File: config.mk
export PLATFORM = asap7
export DESIGN_NAME = tag_alloc_96
export DESIGN_NICKNAME = d
export VERILOG_FILES = /design/src/rtl/tag_alloc_pkg.sv /design/src/rtl/tag_alloc_96_pri_enc.sv /design/src/rtl/tag_alloc_96.sv
export SDC_FILE = /design/constraint.sdc
export NUM_CORES = 1
export LEC_CHECK = 0
export ABC_AREA = 1
export ABC_CLOCK_PERIOD_IN_PS = 1210
export BUFFER_PORTS_ARGS = -buffer_cell BUFx3_ASAP7_75t_R
export CAP_MARGIN = 40
export CORE_MARGIN = 1
export CORE_UTILIZATION = 55
export CORNER = BC
export DETAILED_ROUTE_END_ITERATION = 7
export HOLD_SLACK_MARGIN = 15.0
export PLACE_DENSITY = 0.81
export SYNTH_ARGS = -nofsm -noshare
export SYNTH_HDL_FRONTEND = slang
export SYNTH_HIERARCHICAL = 1
export SYNTH_MINIMUM_KEEP_SIZE = 0
export SYNTH_SLANG_ARGS = --single-unit
File: constraint.sdc
# times in ps, capacitances in fF
create_clock -name clk -period 1210 [get_ports clk]
set_input_delay 242 -clock clk [delete_from_list [all_inputs] [get_ports clk]]
set_output_delay 242 -clock clk [all_outputs]
set_load 2 [all_outputs]
File: src/rtl/tag_alloc_pkg.sv
// Shared types and constants for the free-tag allocator and its priority encoder.
package tag_alloc_pkg;

  localparam int TAG_W    = 7;
  localparam int MAX_TAGS = 96;

  typedef logic [TAG_W-1:0]    tag_t;
  typedef logic [MAX_TAGS-1:0] tag_map_t;

  localparam tag_t NO_TAG = 7'd96;

  // Bitmap with the low n tags free; bits at or above n stay zero.
  function automatic tag_map_t reset_map(input int n);
    tag_map_t m;
    m = '0;
    for (int i = 0; i < MAX_TAGS; i++)
      if (i < n) m[i] = 1'b1;
    return m;
  endfunction

endpackage

File: src/rtl/tag_alloc_96_pri_enc.sv
// Registered 96:7 lowest-set-bit encoder; dout is NO_TAG when din is empty.
// One cycle latency, no reset on the output register.
module pri_enc_96_7
  import tag_alloc_pkg::*;
#(
  parameter bit SIM_EMULATE = 1'b0
) (
  input  logic     clk,
  input  tag_map_t din,
  output tag_t     dout
);

  tag_t dout_d, dout_q;

  if (SIM_EMULATE) begin : g_emu
    always_comb begin
      dout_d = NO_TAG;
      for (int i = MAX_TAGS - 1; i >= 0; i--)
        if (din[i]) dout_d = tag_t'(i);
    end
  end else begin : g_tree
    // Two-level search: lowest bit inside each byte, then lowest non-empty byte.
    logic [11:0]      grp_any;
    logic [11:0][2:0] grp_low;

    always_comb begin
      grp_any = '0;
      grp_low = '0;
      dout_d  = NO_TAG;
      for (int g = 0; g < 12; g++) begin
        grp_any[g] = |din[g*8 +: 8];
        for (int b = 7; b >= 0; b--)
          if (din[g*8 + b]) grp_low[g] = 3'(b);
      end
      for (int g = 11; g >= 0; g--)
        if (grp_any[g]) dout_d = {4'(g), grp_low[g]};
    end
  end

  always_ff @(posedge clk) dout_q <= dout_d;

  assign dout = dout_q;

endmodule

File: src/rtl/tag_alloc_96.sv
// Free-tag allocator: keeps a free bitmap, presents the lowest free tag on a
// valid/ready port and accepts tag returns on a release port.
module tag_alloc_96
  import tag_alloc_pkg::*;
#(
  parameter int NUM_TAGS    = 96,
  parameter bit SIM_EMULATE = 1'b0
) (
  input  logic clk,
  input  logic rst,
  output logic tag_valid,
  input  logic tag_ready,
  output tag_t tag_out,
  input  logic rel_valid,
  input  tag_t rel_tag,
  output tag_t free_count,
  output logic rel_err
);

  localparam tag_map_t VALID_MASK  = reset_map(NUM_TAGS);
  localparam tag_t     NUM_TAGS_T  = tag_t'(NUM_TAGS);

  tag_map_t free_map_d, free_map_q;
  logic     tag_valid_d, tag_valid_q;
  tag_t     tag_out_d, tag_out_q;
  tag_t     free_count_d, free_count_q;
  logic     rel_err_d, rel_err_q;
  logic     enc_ok_d, enc_ok_q;

  tag_t     enc;
  tag_map_t enc_din;
  tag_map_t clr_mask, set_mask;
  logic     load, rel_free, rel_legal;

  // Encoder sees next-state map, so its registered output tracks free_map_q.
  pri_enc_96_7 #(.SIM_EMULATE(SIM_EMULATE)) u_enc (
    .clk  (clk),
    .din  (enc_din),
    .dout (enc)
  );

  always_comb begin
    load      = enc_ok_q && (enc != NO_TAG) && (!tag_valid_q || tag_ready);
    rel_free  = |(free_map_q & (tag_map_t'(1) << rel_tag));
    rel_legal = rel_valid && (rel_tag < NUM_TAGS_T) && !rel_free &&
                !(tag_valid_q && (rel_tag == tag_out_q));

    clr_mask  = load      ? (tag_map_t'(1) << enc)     : '0;
    set_mask  = rel_legal ? (tag_map_t'(1) << rel_tag) : '0;
    free_map_d = ((free_map_q & ~clr_mask) | set_mask) & VALID_MASK;

    tag_valid_d = tag_valid_q;
    tag_out_d   = tag_out_q;
    if (load) begin
      tag_valid_d = 1'b1;
      tag_out_d   = enc;
    end else if (tag_valid_q && tag_ready) begin
      tag_valid_d = 1'b0;
    end

    free_count_d = free_count_q + tag_t'(rel_legal) - tag_t'(load);
    rel_err_d    = rel_err_q | (rel_valid && !rel_legal);
    enc_ok_d     = 1'b1;

    enc_din = rst ? VALID_MASK : free_map_d;
  end

  always_ff @(posedge clk) begin
    if (rst) begin
      free_map_q   <= VALID_MASK;
      tag_valid_q  <= 1'b0;
      tag_out_q    <= '0;
      free_count_q <= NUM_TAGS_T;
      rel_err_q    <= 1'b0;
      enc_ok_q     <= 1'b0;
    end else begin
      free_map_q   <= free_map_d;
      tag_valid_q  <= tag_valid_d;
      tag_out_q    <= tag_out_d;
      free_count_q <= free_count_d;
      rel_err_q    <= rel_err_d;
      enc_ok_q     <= enc_ok_d;
    end
  end

  assign tag_valid  = tag_valid_q;
  assign tag_out    = tag_out_q;
  assign free_count = free_count_q;
  assign rel_err    = rel_err_q;

endmodule

==> results of run 1 <==
==> worst max-delay path, stage by stage <==
cell     delay [ps]
BUFx3            37
INVx2            75
NOR2x2           85
INVx2            73
NOR2x1           27
NAND2x1          19
NAND2x1          10
NOR2x1           10
NAND2x1           8
NOR2x1           10
NAND3x1          13
NOR3x2           69
AND3x1           37
OR3x1            20
NOR2x2           14
NAND2x2          14
AOI21x1           9
OAI21x1          11
AOI21x1          11
OAI21x1          12
AOI21x1           9
OAI21x1          11
AOI21x1           9
OAI21x1          11
AOI21x1           9
OAI21x1          11
NAND2x1           9
AOI21x1           9
==> layer usage <==
layer  share of wire  up-vias  GRT usage
M3              0.48     1358      0.283
M1                 -     4988          -
M2              0.30     7045      0.323
M5             0.042        0     0.0436
M7                 0        -   0.000289
M6                 0        0          0
M4              0.18      126     0.0524
==> logic make-up (layout without fill, tap and decap cells) <==
group                    Yosys count  count (layout)  synth area share
XOR/XNOR                          10              10           0.00914
AND/OR/NAND/NOR                  827             827             0.517
adder cells (fa/ha/maj)            1               1           0.00116
AO/OA/AOI/OAI                    265             265             0.165
flip-flops                       120             120             0.199
buffers and inverters            321             299             0.108
==> cells in the mapped netlist, types with 43 or more instances <==
cell and instances:
NAND2x1 219, OAI21x1 61, NAND3x1 121, AO21x1 59
DFFHQNx1 120, NOR3x1 55, OA21x2 79, AND3x1 43
BUFx2 57, NOR2x1 213, INVx1 214, AND2x2 47
==> power by group <==
group | total, mW | switching [mW] | internal (mW)
clock network | 0.215 | 0.0710 | 0.144
registers | 0.162 | 0.00548 | 0.157
logic | 0.102 | 0.0665 | 0.0359
==> flip-flops by register name, summed over array words and instances, names as in the netlist <==
signal,count
tag_valid,1
tag_out,7
enc_ok_q,1
u_enc/dout,7
rel_err,1
free_count,7
free_map_q,96
==> how the worst min path moves through the flow <==
stage	start	endpoint	slack [ps]	cells after the start
2_1_floorplan	free_count[6]$_SDFF_PP1_	free_count[6]$_SDFF_PP1_	45	1
3_3_place_gp	free_count[6]$_SDFF_PP1_	free_count[6]$_SDFF_PP1_	47	1
3_5_place_dp	free_count[6]$_SDFF_PP1_	free_count[6]$_SDFF_PP1_	47	1
4_1_cts	free_count[6]$_SDFF_PP1_	free_count[6]$_SDFF_PP1_	48	1
5_1_grt	free_count[6]$_SDFF_PP1_	free_count[6]$_SDFF_PP1_	49	1
6_report	free_count[6]$_SDFF_PP1_	free_count[6]$_SDFF_PP1_	47	1
==> cell type report <==
cell class / count / area [sq um]
well taps: 130 / 3.79
inverters: 231 / 10.4
clock buffers: 27 / 5.99
repair buffers: 36 / 4.26
fillers: 1528 / 131
flip-flops and latches: 120 / 35.0
multi-input cells: 1103 / 122
clock inverters: 5 / 0.423
==> results.sh, run 1 <==
export IMPL_reg2reg_depth=21
export IMPL_dp_final_hpwl_microns=3730
export IMPL_die_area_sq_um=395
export IMPL_clock_latency_ps=66
export IMPL_cp_required_ps=1262
export IMPL_yosysTopAreaCellShare=0.199
export IMPL_place_gp_congestion=0.716
export IMPL_avgViaCountPerCell=8.18
export IMPL_root_buffer="BUFx4"
export IMPL_nets=1521
export IMPL_rsz0062_at_grt="no"
export IMPL_tightest_slew_ps=197
export IMPL_wl_m2_microns=1410
export IMPL_routed_via_count=13500
export IMPL_final_cells=1652
export IMPL_grt_pass1_vias=11800
export IMPL_finalSetupViolCount=0
export IMPL_synth_seq_cells=120
export IMPL_grt_pass1_wl_microns=6820
export IMPL_grt_start_max_net_pins=62
export IMPL_final_util=0.580
export IMPL_die_x_microns=19.9
export IMPL_dp_slack_ps=282
export IMPL_worstSetupEndpointType="register"
export IMPL_cts_resized=0
export IMPL_start_util=0.561
export IMPL_overflow=0
export IMPL_cp_endpoint="u_enc/dout[2]$_DFF_P_"
export IMPL_fin_area_sq_um=181
export IMPL_critPathMaxFanout=61
export IMPL_drtIter0Drc=445
export IMPL_io_pins=27
export IMPL_period_needed_ps=901
export IMPL_synth_area_top_cells="DFFHQNx1 20%, NAND3x1 11%, NAND2x1 11%"
export IMPL_totalPowerFinal_uw=479
export IMPL_core_area_sq_um=313
export IMPL_synth_distinct_cells=42
export IMPL_hold_viol=0
export IMPL_r2r_slack_ps=630
export IMPL_cts_buffer_depth=2
export IMPL_synth_cells=1544
export IMPL_drt_wirelength_per_cell_microns=2.84
export IMPL_whs_ps=47.3
export IMPL_ctsHoldBuffers=0
export IMPL_synth_area_sq_um=176
export IMPL_route_final_wire_length_microns=4690
export IMPL_cts_buffers=17
export IMPL_track_usage=0.144
export IMPL_drv_cap=0
export IMPL_hp_class="reg2reg"
export IMPL_relSlewSlack=0.386
export IMPL_htree_levels=4
export IMPL_slew_viol_final=0
export IMPL_final_cell_mix="219 x NAND2x1, 214 x INVx1, 213 x NOR2x1"
export IMPL_wl_m4_microns=853
export IMPL_max_freq_mhz=1110
export IMPL_diodes=0
export IMPL_postCtsSetupBuffers=0
export IMPL_first_pass_iters=7
export IMPL_drive_gt1_frac=0.182
export IMPL_fin_crit_sh=0.744
export IMPL_yosysWarnings=33
export IMPL_crit_type="in2reg"
export IMPL_synth_fp_nets=1556
export IMPL_port_buffers=26
export IMPL_dp_cells=1620
export IMPL_peakVddDrop_mv=1.22
export IMPL_area_growth_pct=3.38
export IMPL_die_height_microns=19.9
export IMPL_fin_worst_skew_ps=5.33
export IMPL_antenna_left=0
export IMPL_setup_ws_ps=309
export IMPL_cts_tree="built"
export IMPL_async_flop_share=0
export IMPL_avgSynthCellArea_sq_um=0.114
export IMPL_cellPowerDensity_nw_per_um2=2640
export IMPL_r2r_start="u_enc/dout[0]$_DFF_P_"
export IMPL_r2r_end="u_enc/dout[1]$_DFF_P_"
export IMPL_final_common_cell="NAND2x1"
export IMPL_wl_m3_microns=2230
export IMPL_timing_setup_tns_ps=0
export IMPL_startpoint_type="input pin"
export IMPL_num_rows=65
export IMPL_remaining_drc_errors=0
export IMPL_startpoint="rel_tag[5]"
export IMPL_synth_ff_type="DFFHQNx1"
export IMPL_clkSinkCount=120
export IMPL_postPlaceCellArea_sq_um=175
export IMPL_ys_seq_area_frac=0.199
export IMPL_outcome="complete, no violations"
export IMPL_worst_ep_arrival_time_ps=953
export IMPL_leakagePower_nw=116
export IMPL_synth_largest_area_cell="DFFHQNx1"
export IMPL_cts_clk_slew_worst_paths_ps=11
Power figures use the tool's default switching activity.
==> inputs of run 2 (changes only) <==
--- a/config.mk
+++ b/config.mk
@@ -5,8 +5,8 @@
 export SDC_FILE = /design/constraint.sdc
 export NUM_CORES = 1
 export LEC_CHECK = 0
-export ABC_AREA = 1
-export ABC_CLOCK_PERIOD_IN_PS = 1210
+export ABC_AREA = 0
+export ABC_CLOCK_PERIOD_IN_PS = 940
 export BUFFER_PORTS_ARGS = -buffer_cell BUFx3_ASAP7_75t_R
 export CAP_MARGIN = 40
 export CORE_MARGIN = 1
==> constraint.sdc (replaced) <==
# times in ps, capacitances in fF
create_clock -name clk -period 940 [get_ports clk]
set_input_delay 188 -clock clk [delete_from_list [all_inputs] [get_ports clk]]
set_output_delay 188 -clock clk [all_outputs]
set_load 2 [all_outputs]
==> run 2 against run 1 <==
  * Critical path depth shrank 10
  * Design area fell by 28%
  * Die area is 27% lower
  * Non-clock buffer count shrank 8
  * Clock-buffer cell count is 3 lower
  * Global-route usage increased by 1.0 points
  * Worst hold slack improved by 0.74 ps
  * Setup slack improved by 17 ps
==> results.sh, run 2 <==
export IMPL_remaining_drc_errors=0
export IMPL_fin_crit_sh=0.653
export IMPL_num_rows=55
export IMPL_setup_ws_ps=326
export IMPL_async_flop_share=0
export IMPL_p_int_uw=418
export IMPL_ys_seq_area_frac=0.284
export IMPL_fin_worst_skew_ps=4.41
export IMPL_diodes=0
export IMPL_synth_area_top_cells="DFFHQNx1 28%, AO21x1 9.4%, AO221x1 7.5%"
export IMPL_avgViaCountPerCell=9.19
export IMPL_power_frac_comb=0.162
export IMPL_peakVddDrop_mv=2.20
export IMPL_dp_slack_ps=285
export IMPL_start_util=0.556
export IMPL_drtIter0Drc=363
export IMPL_grt_start_max_net_pins=68
export IMPL_drt_wirelength_per_cell_microns=3.12
export IMPL_avgSynthCellArea_sq_um=0.116
export IMPL_timing_setup_tns_ps=0
export IMPL_switching_share=0.265
export IMPL_startpoint="rel_tag[4]"
export IMPL_critPathSlowestCell="INVx1"
export IMPL_outcome="complete, no violations"
export IMPL_root_buffer="BUFx4"
export IMPL_grt_pass1_wl_microns=5310
export IMPL_dp_final_hpwl_microns=2780
export IMPL_synth_cells=1064
export IMPL_hp_class="reg2reg"
export IMPL_die_height_microns=17.0
export IMPL_path_delay_family="simple AND/OR/NAND/NOR gates"
export IMPL_synth_fp_nets=1076
export IMPL_crit_type="in2reg"
export IMPL_first_pass_iters=4
export IMPL_hold_start="rel_err$_SDFF_PP0_"
export IMPL_grt_pass1_vias=9046
export IMPL_route_final_wire_length_microns=3680
export IMPL_final_common_cell="INVx1"
export IMPL_pwr_share_seq=0.367
export IMPL_max_freq_mhz=1630
export IMPL_synth_ff_type="DFFHQNx1"
export IMPL_cts_buffer_depth=2
export IMPL_nets=1067
export IMPL_yosysWarnings=33
export IMPL_synth_area_sq_um=123
export IMPL_htree_levels=4
export IMPL_largest_register_ffs=96
export IMPL_postCtsSetupBuffers=0
export IMPL_rsz0062_at_grt="no"
export IMPL_crit_chain="BUFx3 > INVx1 > OR3x2 > OA33x2 > AND5x1 > AO21x1 > AND5x2 > AND2x4 > AND3x4 > AO221x1 > OR4x1 > OR5x1 > AND2x2 > OA21x2 > OA21x2 > OA21x2 > OA21x2 > OA21x2"
export IMPL_worst_path_largest_cell_delay_ps=39
export IMPL_cts_clk_slew_worst_paths_ps=11
export IMPL_drv_cap=0
export IMPL_worstSetupEndpointType="register"
export IMPL_cts_resized=0
export IMPL_yosysTopAreaCellShare=0.284
export IMPL_place_gp_congestion=0.682
export IMPL_path_buf_inv=2
export IMPL_track_usage=0.154
export IMPL_cts_tree="built"
export IMPL_drive_gt1_frac=0.229
export IMPL_port_buffers=26
export IMPL_r2r_start="u_enc/dout[1]$_DFF_P_"
export IMPL_io_pins=27
export IMPL_tightest_slew_ps=143
export IMPL_leakagePower_nw=84.8
export IMPL_clkSinkCount=120
export IMPL_area_growth_pct=5.74
export IMPL_ctsHoldBuffers=0
export IMPL_synth_seq_cells=120
export IMPL_die_x_microns=17.0
export IMPL_hold_viol=0
export IMPL_p_sw_uw=150
export IMPL_cpMostUsedCell="OA21x2"
export IMPL_synthTopCellsByCount="187 x INVx1, 133 x AO21x1, 120 x DFFHQNx1, 82 x NAND2x1, 63 x AO221x1"
export IMPL_cp_required_ps=995
export IMPL_top_register="free_map_q"
export IMPL_cellPowerDensity_nw_per_um2=4360
export IMPL_die_area_sq_um=288
export IMPL_slew_viol_final=0
export IMPL_synth_distinct_cells=55
export IMPL_clock_latency_ps=64
export IMPL_critPathMaxFanout=32
export IMPL_core_area_sq_um=221
export IMPL_power_frac_clock=0.471
export IMPL_synth_largest_area_cell="DFFHQNx1"
export IMPL_routed_via_count=10800
export IMPL_worst_ep_arrival_time_ps=669
export IMPL_period_needed_ps=614
export IMPL_fillers=1180
export IMPL_startpoint_type="input pin"
export IMPL_final_cell_mix="187 x INVx1, 133 x AO21x1, 120 x DFFHQNx1"
export IMPL_antenna_left=0
export IMPL_finalSetupViolCount=0
export IMPL_cts_buffers=17
export IMPL_synth_most_common_cell="INVx1"
export IMPL_overflow=0
export IMPL_relSlewSlack=0.554
-- run 2: changes by cell type in the layout (fill, tap and decap cells not counted), moves of 21 or more --
cell / previous run / this run
OR4x1: 8 / 40
INVx1: 214 / 187
NOR2x1: 213 / 36
NAND3x1: 121 / 2
NAND2x1: 219 / 82
AO221x1: 33 / 63
OAI21x1: 61 / 5
AND3x1: 43 / 22
OA21x2: 79 / 22
OR2x2: 13 / 58
AO21x1: 59 / 133
NOR3x1: 55 / 2
-- run 2: layer usage --
| metal | track usage | vias to the layer above | wire length, microns |
|---|---|---|---|
| M1 | - | 3767 | - |
| M2 | 0.338 | 5588 | 1080 |
| M3 | 0.304 | 1300 | 1720 |
| M4 | 0.0634 | 153 | 690 |
| M5 | 0.0477 | 12 | 168 |
| M6 | 0 | 4 | 7 |
| M7 | 0.00379 | - | 10 |
-- run 2: path summary, 6_finish.rpt --
path,to,slack (ps),depth (start not counted)
setup / recovery,u_enc/dout[3]$_SDFF_PP0_,326,18
hold / removal,rel_err$_SDFF_PP0_,48,2
setup reg to reg,u_enc/dout[3]$_SDFF_PP0_,433,17
hold reg to reg,rel_err$_SDFF_PP0_,48,2
-- run 2: worst register-to-register path, delay by kind of cell, from the launching register on --
kind                   cells  stage delay (ps)
buffers and inverters      1               30
AOI/OAI and AO/OA          6              112
and+or+nand+nor           10              324
DFF                        1               38
-- run 2: power by group through the flow --
stage / sequential (mW) / combinational [mW] / clock, mW
floorplan: 0.211 / 0.0834 / 0
global placement: 0.215 / 0.0897 / 0
detailed placement: 0.215 / 0.0910 / 0
CTS: 0.209 / 0.0913 / 0.266
global route: 0.209 / 0.0953 / 0.273
finish: 0.209 / 0.0922 / 0.267
-- run 2: logic make-up after synthesis --
family                   count (synthesis)  synth area share
AND/OR/NAND/NOR                        380             0.302
AO/OA/AOI/OAI                          303             0.282
buffers and inverters                  247             0.114
flip-flops                             120             0.284
XOR/XNOR                                13            0.0169
adder cells (fa/ha/maj)                  1           0.00166
-- run 2: layout make-up --
cell class | count | area (sq um) | area share
multi-input cells | 697 | 74.1 | 0.569
well taps | 110 | 3.21 | 0.0246
repair buffers | 28 | 2.68 | 0.0206
flip-flops and latches | 120 | 35.0 | 0.269
clock buffers | 24 | 5.50 | 0.0422
clock inverters | 8 | 1.17 | 0.00896
inverters | 191 | 8.53 | 0.0655
-- run 2: per-stage QoR --
stage                      util  power, mW  instance area [sq um]  instances  hold WS, ps
after floorplan               -      0.294                    123       1064         49.7
after global placement    0.557      0.305                    123       1145         46.8
after detailed placement  0.558      0.306                    124       1146         48.0
after CTS                 0.588      0.566                    130       1178         48.4
after global routing      0.588      0.577                    130       1178         50.1
final                     0.588      0.568                    130       1178         48.1
==> inputs of run 3 (changes only) <==
--- a/config.mk
+++ b/config.mk
@@ -6,7 +6,7 @@
 export NUM_CORES = 1
 export LEC_CHECK = 0
 export ABC_AREA = 0
-export ABC_CLOCK_PERIOD_IN_PS = 940
+export ABC_CLOCK_PERIOD_IN_PS = 510
 export BUFFER_PORTS_ARGS = -buffer_cell BUFx3_ASAP7_75t_R
 export CAP_MARGIN = 40
 export CORE_MARGIN = 1
@@ -14,7 +14,7 @@
 export CORNER = BC
 export DETAILED_ROUTE_END_ITERATION = 7
 export HOLD_SLACK_MARGIN = 15.0
-export PLACE_DENSITY = 0.81
+export PLACE_DENSITY = 0.84
 export SYNTH_ARGS = -nofsm -noshare
 export SYNTH_HDL_FRONTEND = slang
 export SYNTH_HIERARCHICAL = 1
==> constraint.sdc (replaced) <==
# times in ps, capacitances in fF
create_clock -name clk -period 510 [get_ports clk]
set_input_delay 102 -clock clk [delete_from_list [all_inputs] [get_ports clk]]
set_output_delay 102 -clock clk [all_outputs]
set_load 2 [all_outputs]
==> run 3 against run 2 <==
  * Non-clock buffer count rose by 147
  * Sequential share of layout area down 2.4 points
  * Flip-flop and latch count unchanged
  * Worst hold slack improved by 0.064 ps
  * Die area unchanged
  * Via count grew 5.6%
  * Combinational power is 110% higher
  * Largest cell class unchanged
  * Highest routed layer is now M6
==> results.sh, run 3 (synthesized netlist as in run 2, its figures left out) <==
export IMPL_peakVddDrop_mv=3.94
export IMPL_remaining_drc_errors=0
export IMPL_period_needed_ps=481
export IMPL_finalSetupViolCount=0
export IMPL_drtIter0Drc=477
export IMPL_clkSinkCount=120
export IMPL_io_pins=27
export IMPL_whs_endpoint="rel_err$_SDFF_PP0_"
export IMPL_fin_crit_sh=0.944
export IMPL_tightest_slew_ps=122
export IMPL_whs_ps=48.1
export IMPL_ctsHoldBuffers=0
export IMPL_hold_viol=0
export IMPL_postPlaceCellArea_sq_um=137
export IMPL_route_final_wire_length_microns=3840
export IMPL_overflow=0
export IMPL_num_rows=55
export IMPL_fin_area_sq_um=143
export IMPL_relSlewSlack=0.620
export IMPL_die_area_sq_um=288
export IMPL_cts_clk_slew_worst_paths_ps=13
export IMPL_cts_buffers=17
export IMPL_timing_setup_tns_ps=0
export IMPL_leakagePower_nw=101
export IMPL_cts_buffer_depth=2
export IMPL_grt_pass1_vias=9801
export IMPL_final_cell_mix="187 x INVx1, 163 x BUFx3, 133 x AO21x1"
export IMPL_p_sw_uw=274
export IMPL_die_x_microns=17.0
export IMPL_wl_m3_microns=1890
export IMPL_routed_via_count=11400
export IMPL_largest_register_ffs=96
export IMPL_cp_required_ps=567
export IMPL_hold_start="rel_err$_SDFF_PP0_"
export IMPL_hp_class="reg2reg"
export IMPL_drive_gt1_frac=0.323
export IMPL_fin_worst_skew_ps=4.22
export IMPL_power_frac_comb=0.184
export IMPL_die_height_microns=17.0
export IMPL_htree_levels=4
export IMPL_wl_m2_microns=1050
export IMPL_crit_type="reg2reg"
export IMPL_r2r_end="u_enc/dout[3]$_SDFF_PP0_"
export IMPL_cellPowerDensity_nw_per_um2=7210
export IMPL_critPathMaxFanout=13
export IMPL_grt_pass1_wl_microns=5560
export IMPL_root_buffer="BUFx4"
export IMPL_outcome="complete, no violations"
export IMPL_worst_ep_arrival_time_ps=538
export IMPL_wl_m4_microns=765
export IMPL_max_freq_mhz=2080
export IMPL_worstSetupEndpointType="register"
export IMPL_core_area_sq_um=221
export IMPL_nets=1214
export IMPL_place_gp_congestion=0.709
export IMPL_antenna_left=0
export IMPL_r2r_slack_ps=29
export IMPL_start_util=0.556
export IMPL_r2r_start="u_enc/dout[2]$_DFF_P_"
export IMPL_cts_tree="built"
export IMPL_reg2reg_depth=18
export IMPL_area_growth_pct=16.0
export IMPL_avgViaCountPerCell=8.63
export IMPL_cts_resized=0
export IMPL_track_usage=0.159
export IMPL_drt_wirelength_per_cell_microns=2.90
export IMPL_p_int_uw=755
export IMPL_first_pass_iters=4
export IMPL_port_buffers=26
export IMPL_top_register="free_map_q"
export IMPL_rsz0062_at_grt="no"
export IMPL_min_path_cells=2
export IMPL_power_frac_clock=0.442
export IMPL_grt_start_max_net_pins=36
export IMPL_diodes=0
export IMPL_drv_cap=0
export IMPL_startpoint_type="register"
export IMPL_pwr_share_seq=0.374
export IMPL_slew_viol_final=0
export IMPL_postCtsSetupBuffers=0
export IMPL_clock_latency_ps=64
export IMPL_dp_final_hpwl_microns=3020
export IMPL_final_util=0.645
export IMPL_switching_share=0.266
export IMPL_final_common_cell="INVx1"
[run 3: metal layers]
layer  vias up  GRT usage  share of wire
M7           -          0              0
M6           0          0         0.0029
M5          18     0.0336          0.034
M4         189     0.0742           0.20
M3        1423      0.336           0.49
M2        5742      0.331           0.27
M1        4061          -              -
[run 3: area by class of cell]
cell class	instances	area, sq um
multi-input combinational	697	74.1
clock inverter	7	0.787
inverter	191	8.53
clock buffer	25	5.13
sequential	120	35.0
tap	110	3.21
timing repair buffer	175	16.0
fill	1012	78.5
[run 3: stage by stage]
| step | setup slack (ps) | instances | power, mW |
|---|---|---|---|
| after floorplan | 6.44 | 1064 | 0.543 |
| after global placement | -8.85 | 1293 | 0.581 |
| after detailed placement | -12.2 | 1293 | 0.583 |
| after CTS | 48.7 | 1325 | 1.02 |
| after global routing | 34.8 | 1325 | 1.04 |
| final | 28.7 | 1325 | 1.03 |
[run 3: worst max-delay path: stages, from the launching register on]
cell      delay, ps
DFFHQNx1         38
INVx1            29
NOR2x2           28
AND2x2           28
AND4x1           19
NOR2x1           10
OA21x2           30
AND4x1           67
AO21x1           22
NAND2x1           7
AO21x1           19
OR4x1            29
OR5x1            37
AND2x2           18
OA21x2           17
OA21x2           17
OA21x2           17
OA21x2           16
OA21x2           16
[run 3: how the worst max path moves through the flow]
stage | from | endpoint | slack, ps
finish | u_enc/dout[2]$_DFF_P_ | u_enc/dout[3]$_SDFF_PP0_ | 29
global route | u_enc/dout[2]$_DFF_P_ | u_enc/dout[3]$_SDFF_PP0_ | 35
CTS | u_enc/dout[2]$_DFF_P_ | u_enc/dout[3]$_SDFF_PP0_ | 49
detailed placement | rel_tag[1] | u_enc/dout[2]$_DFF_P_ | -12
global placement | rel_tag[1] | u_enc/dout[2]$_DFF_P_ | -9
floorplan | rel_tag[6] | u_enc/dout[3]$_SDFF_PP0_ | 6
[run 3: power groups by stage]
stage               clock, mW  combinational [mW]  sequential [mW]
global placement            0               0.186            0.396
floorplan                   0               0.154            0.389
global route            0.464               0.195            0.385
CTS                     0.452               0.188            0.385
finish                  0.455               0.190            0.384
detailed placement          0               0.187            0.396
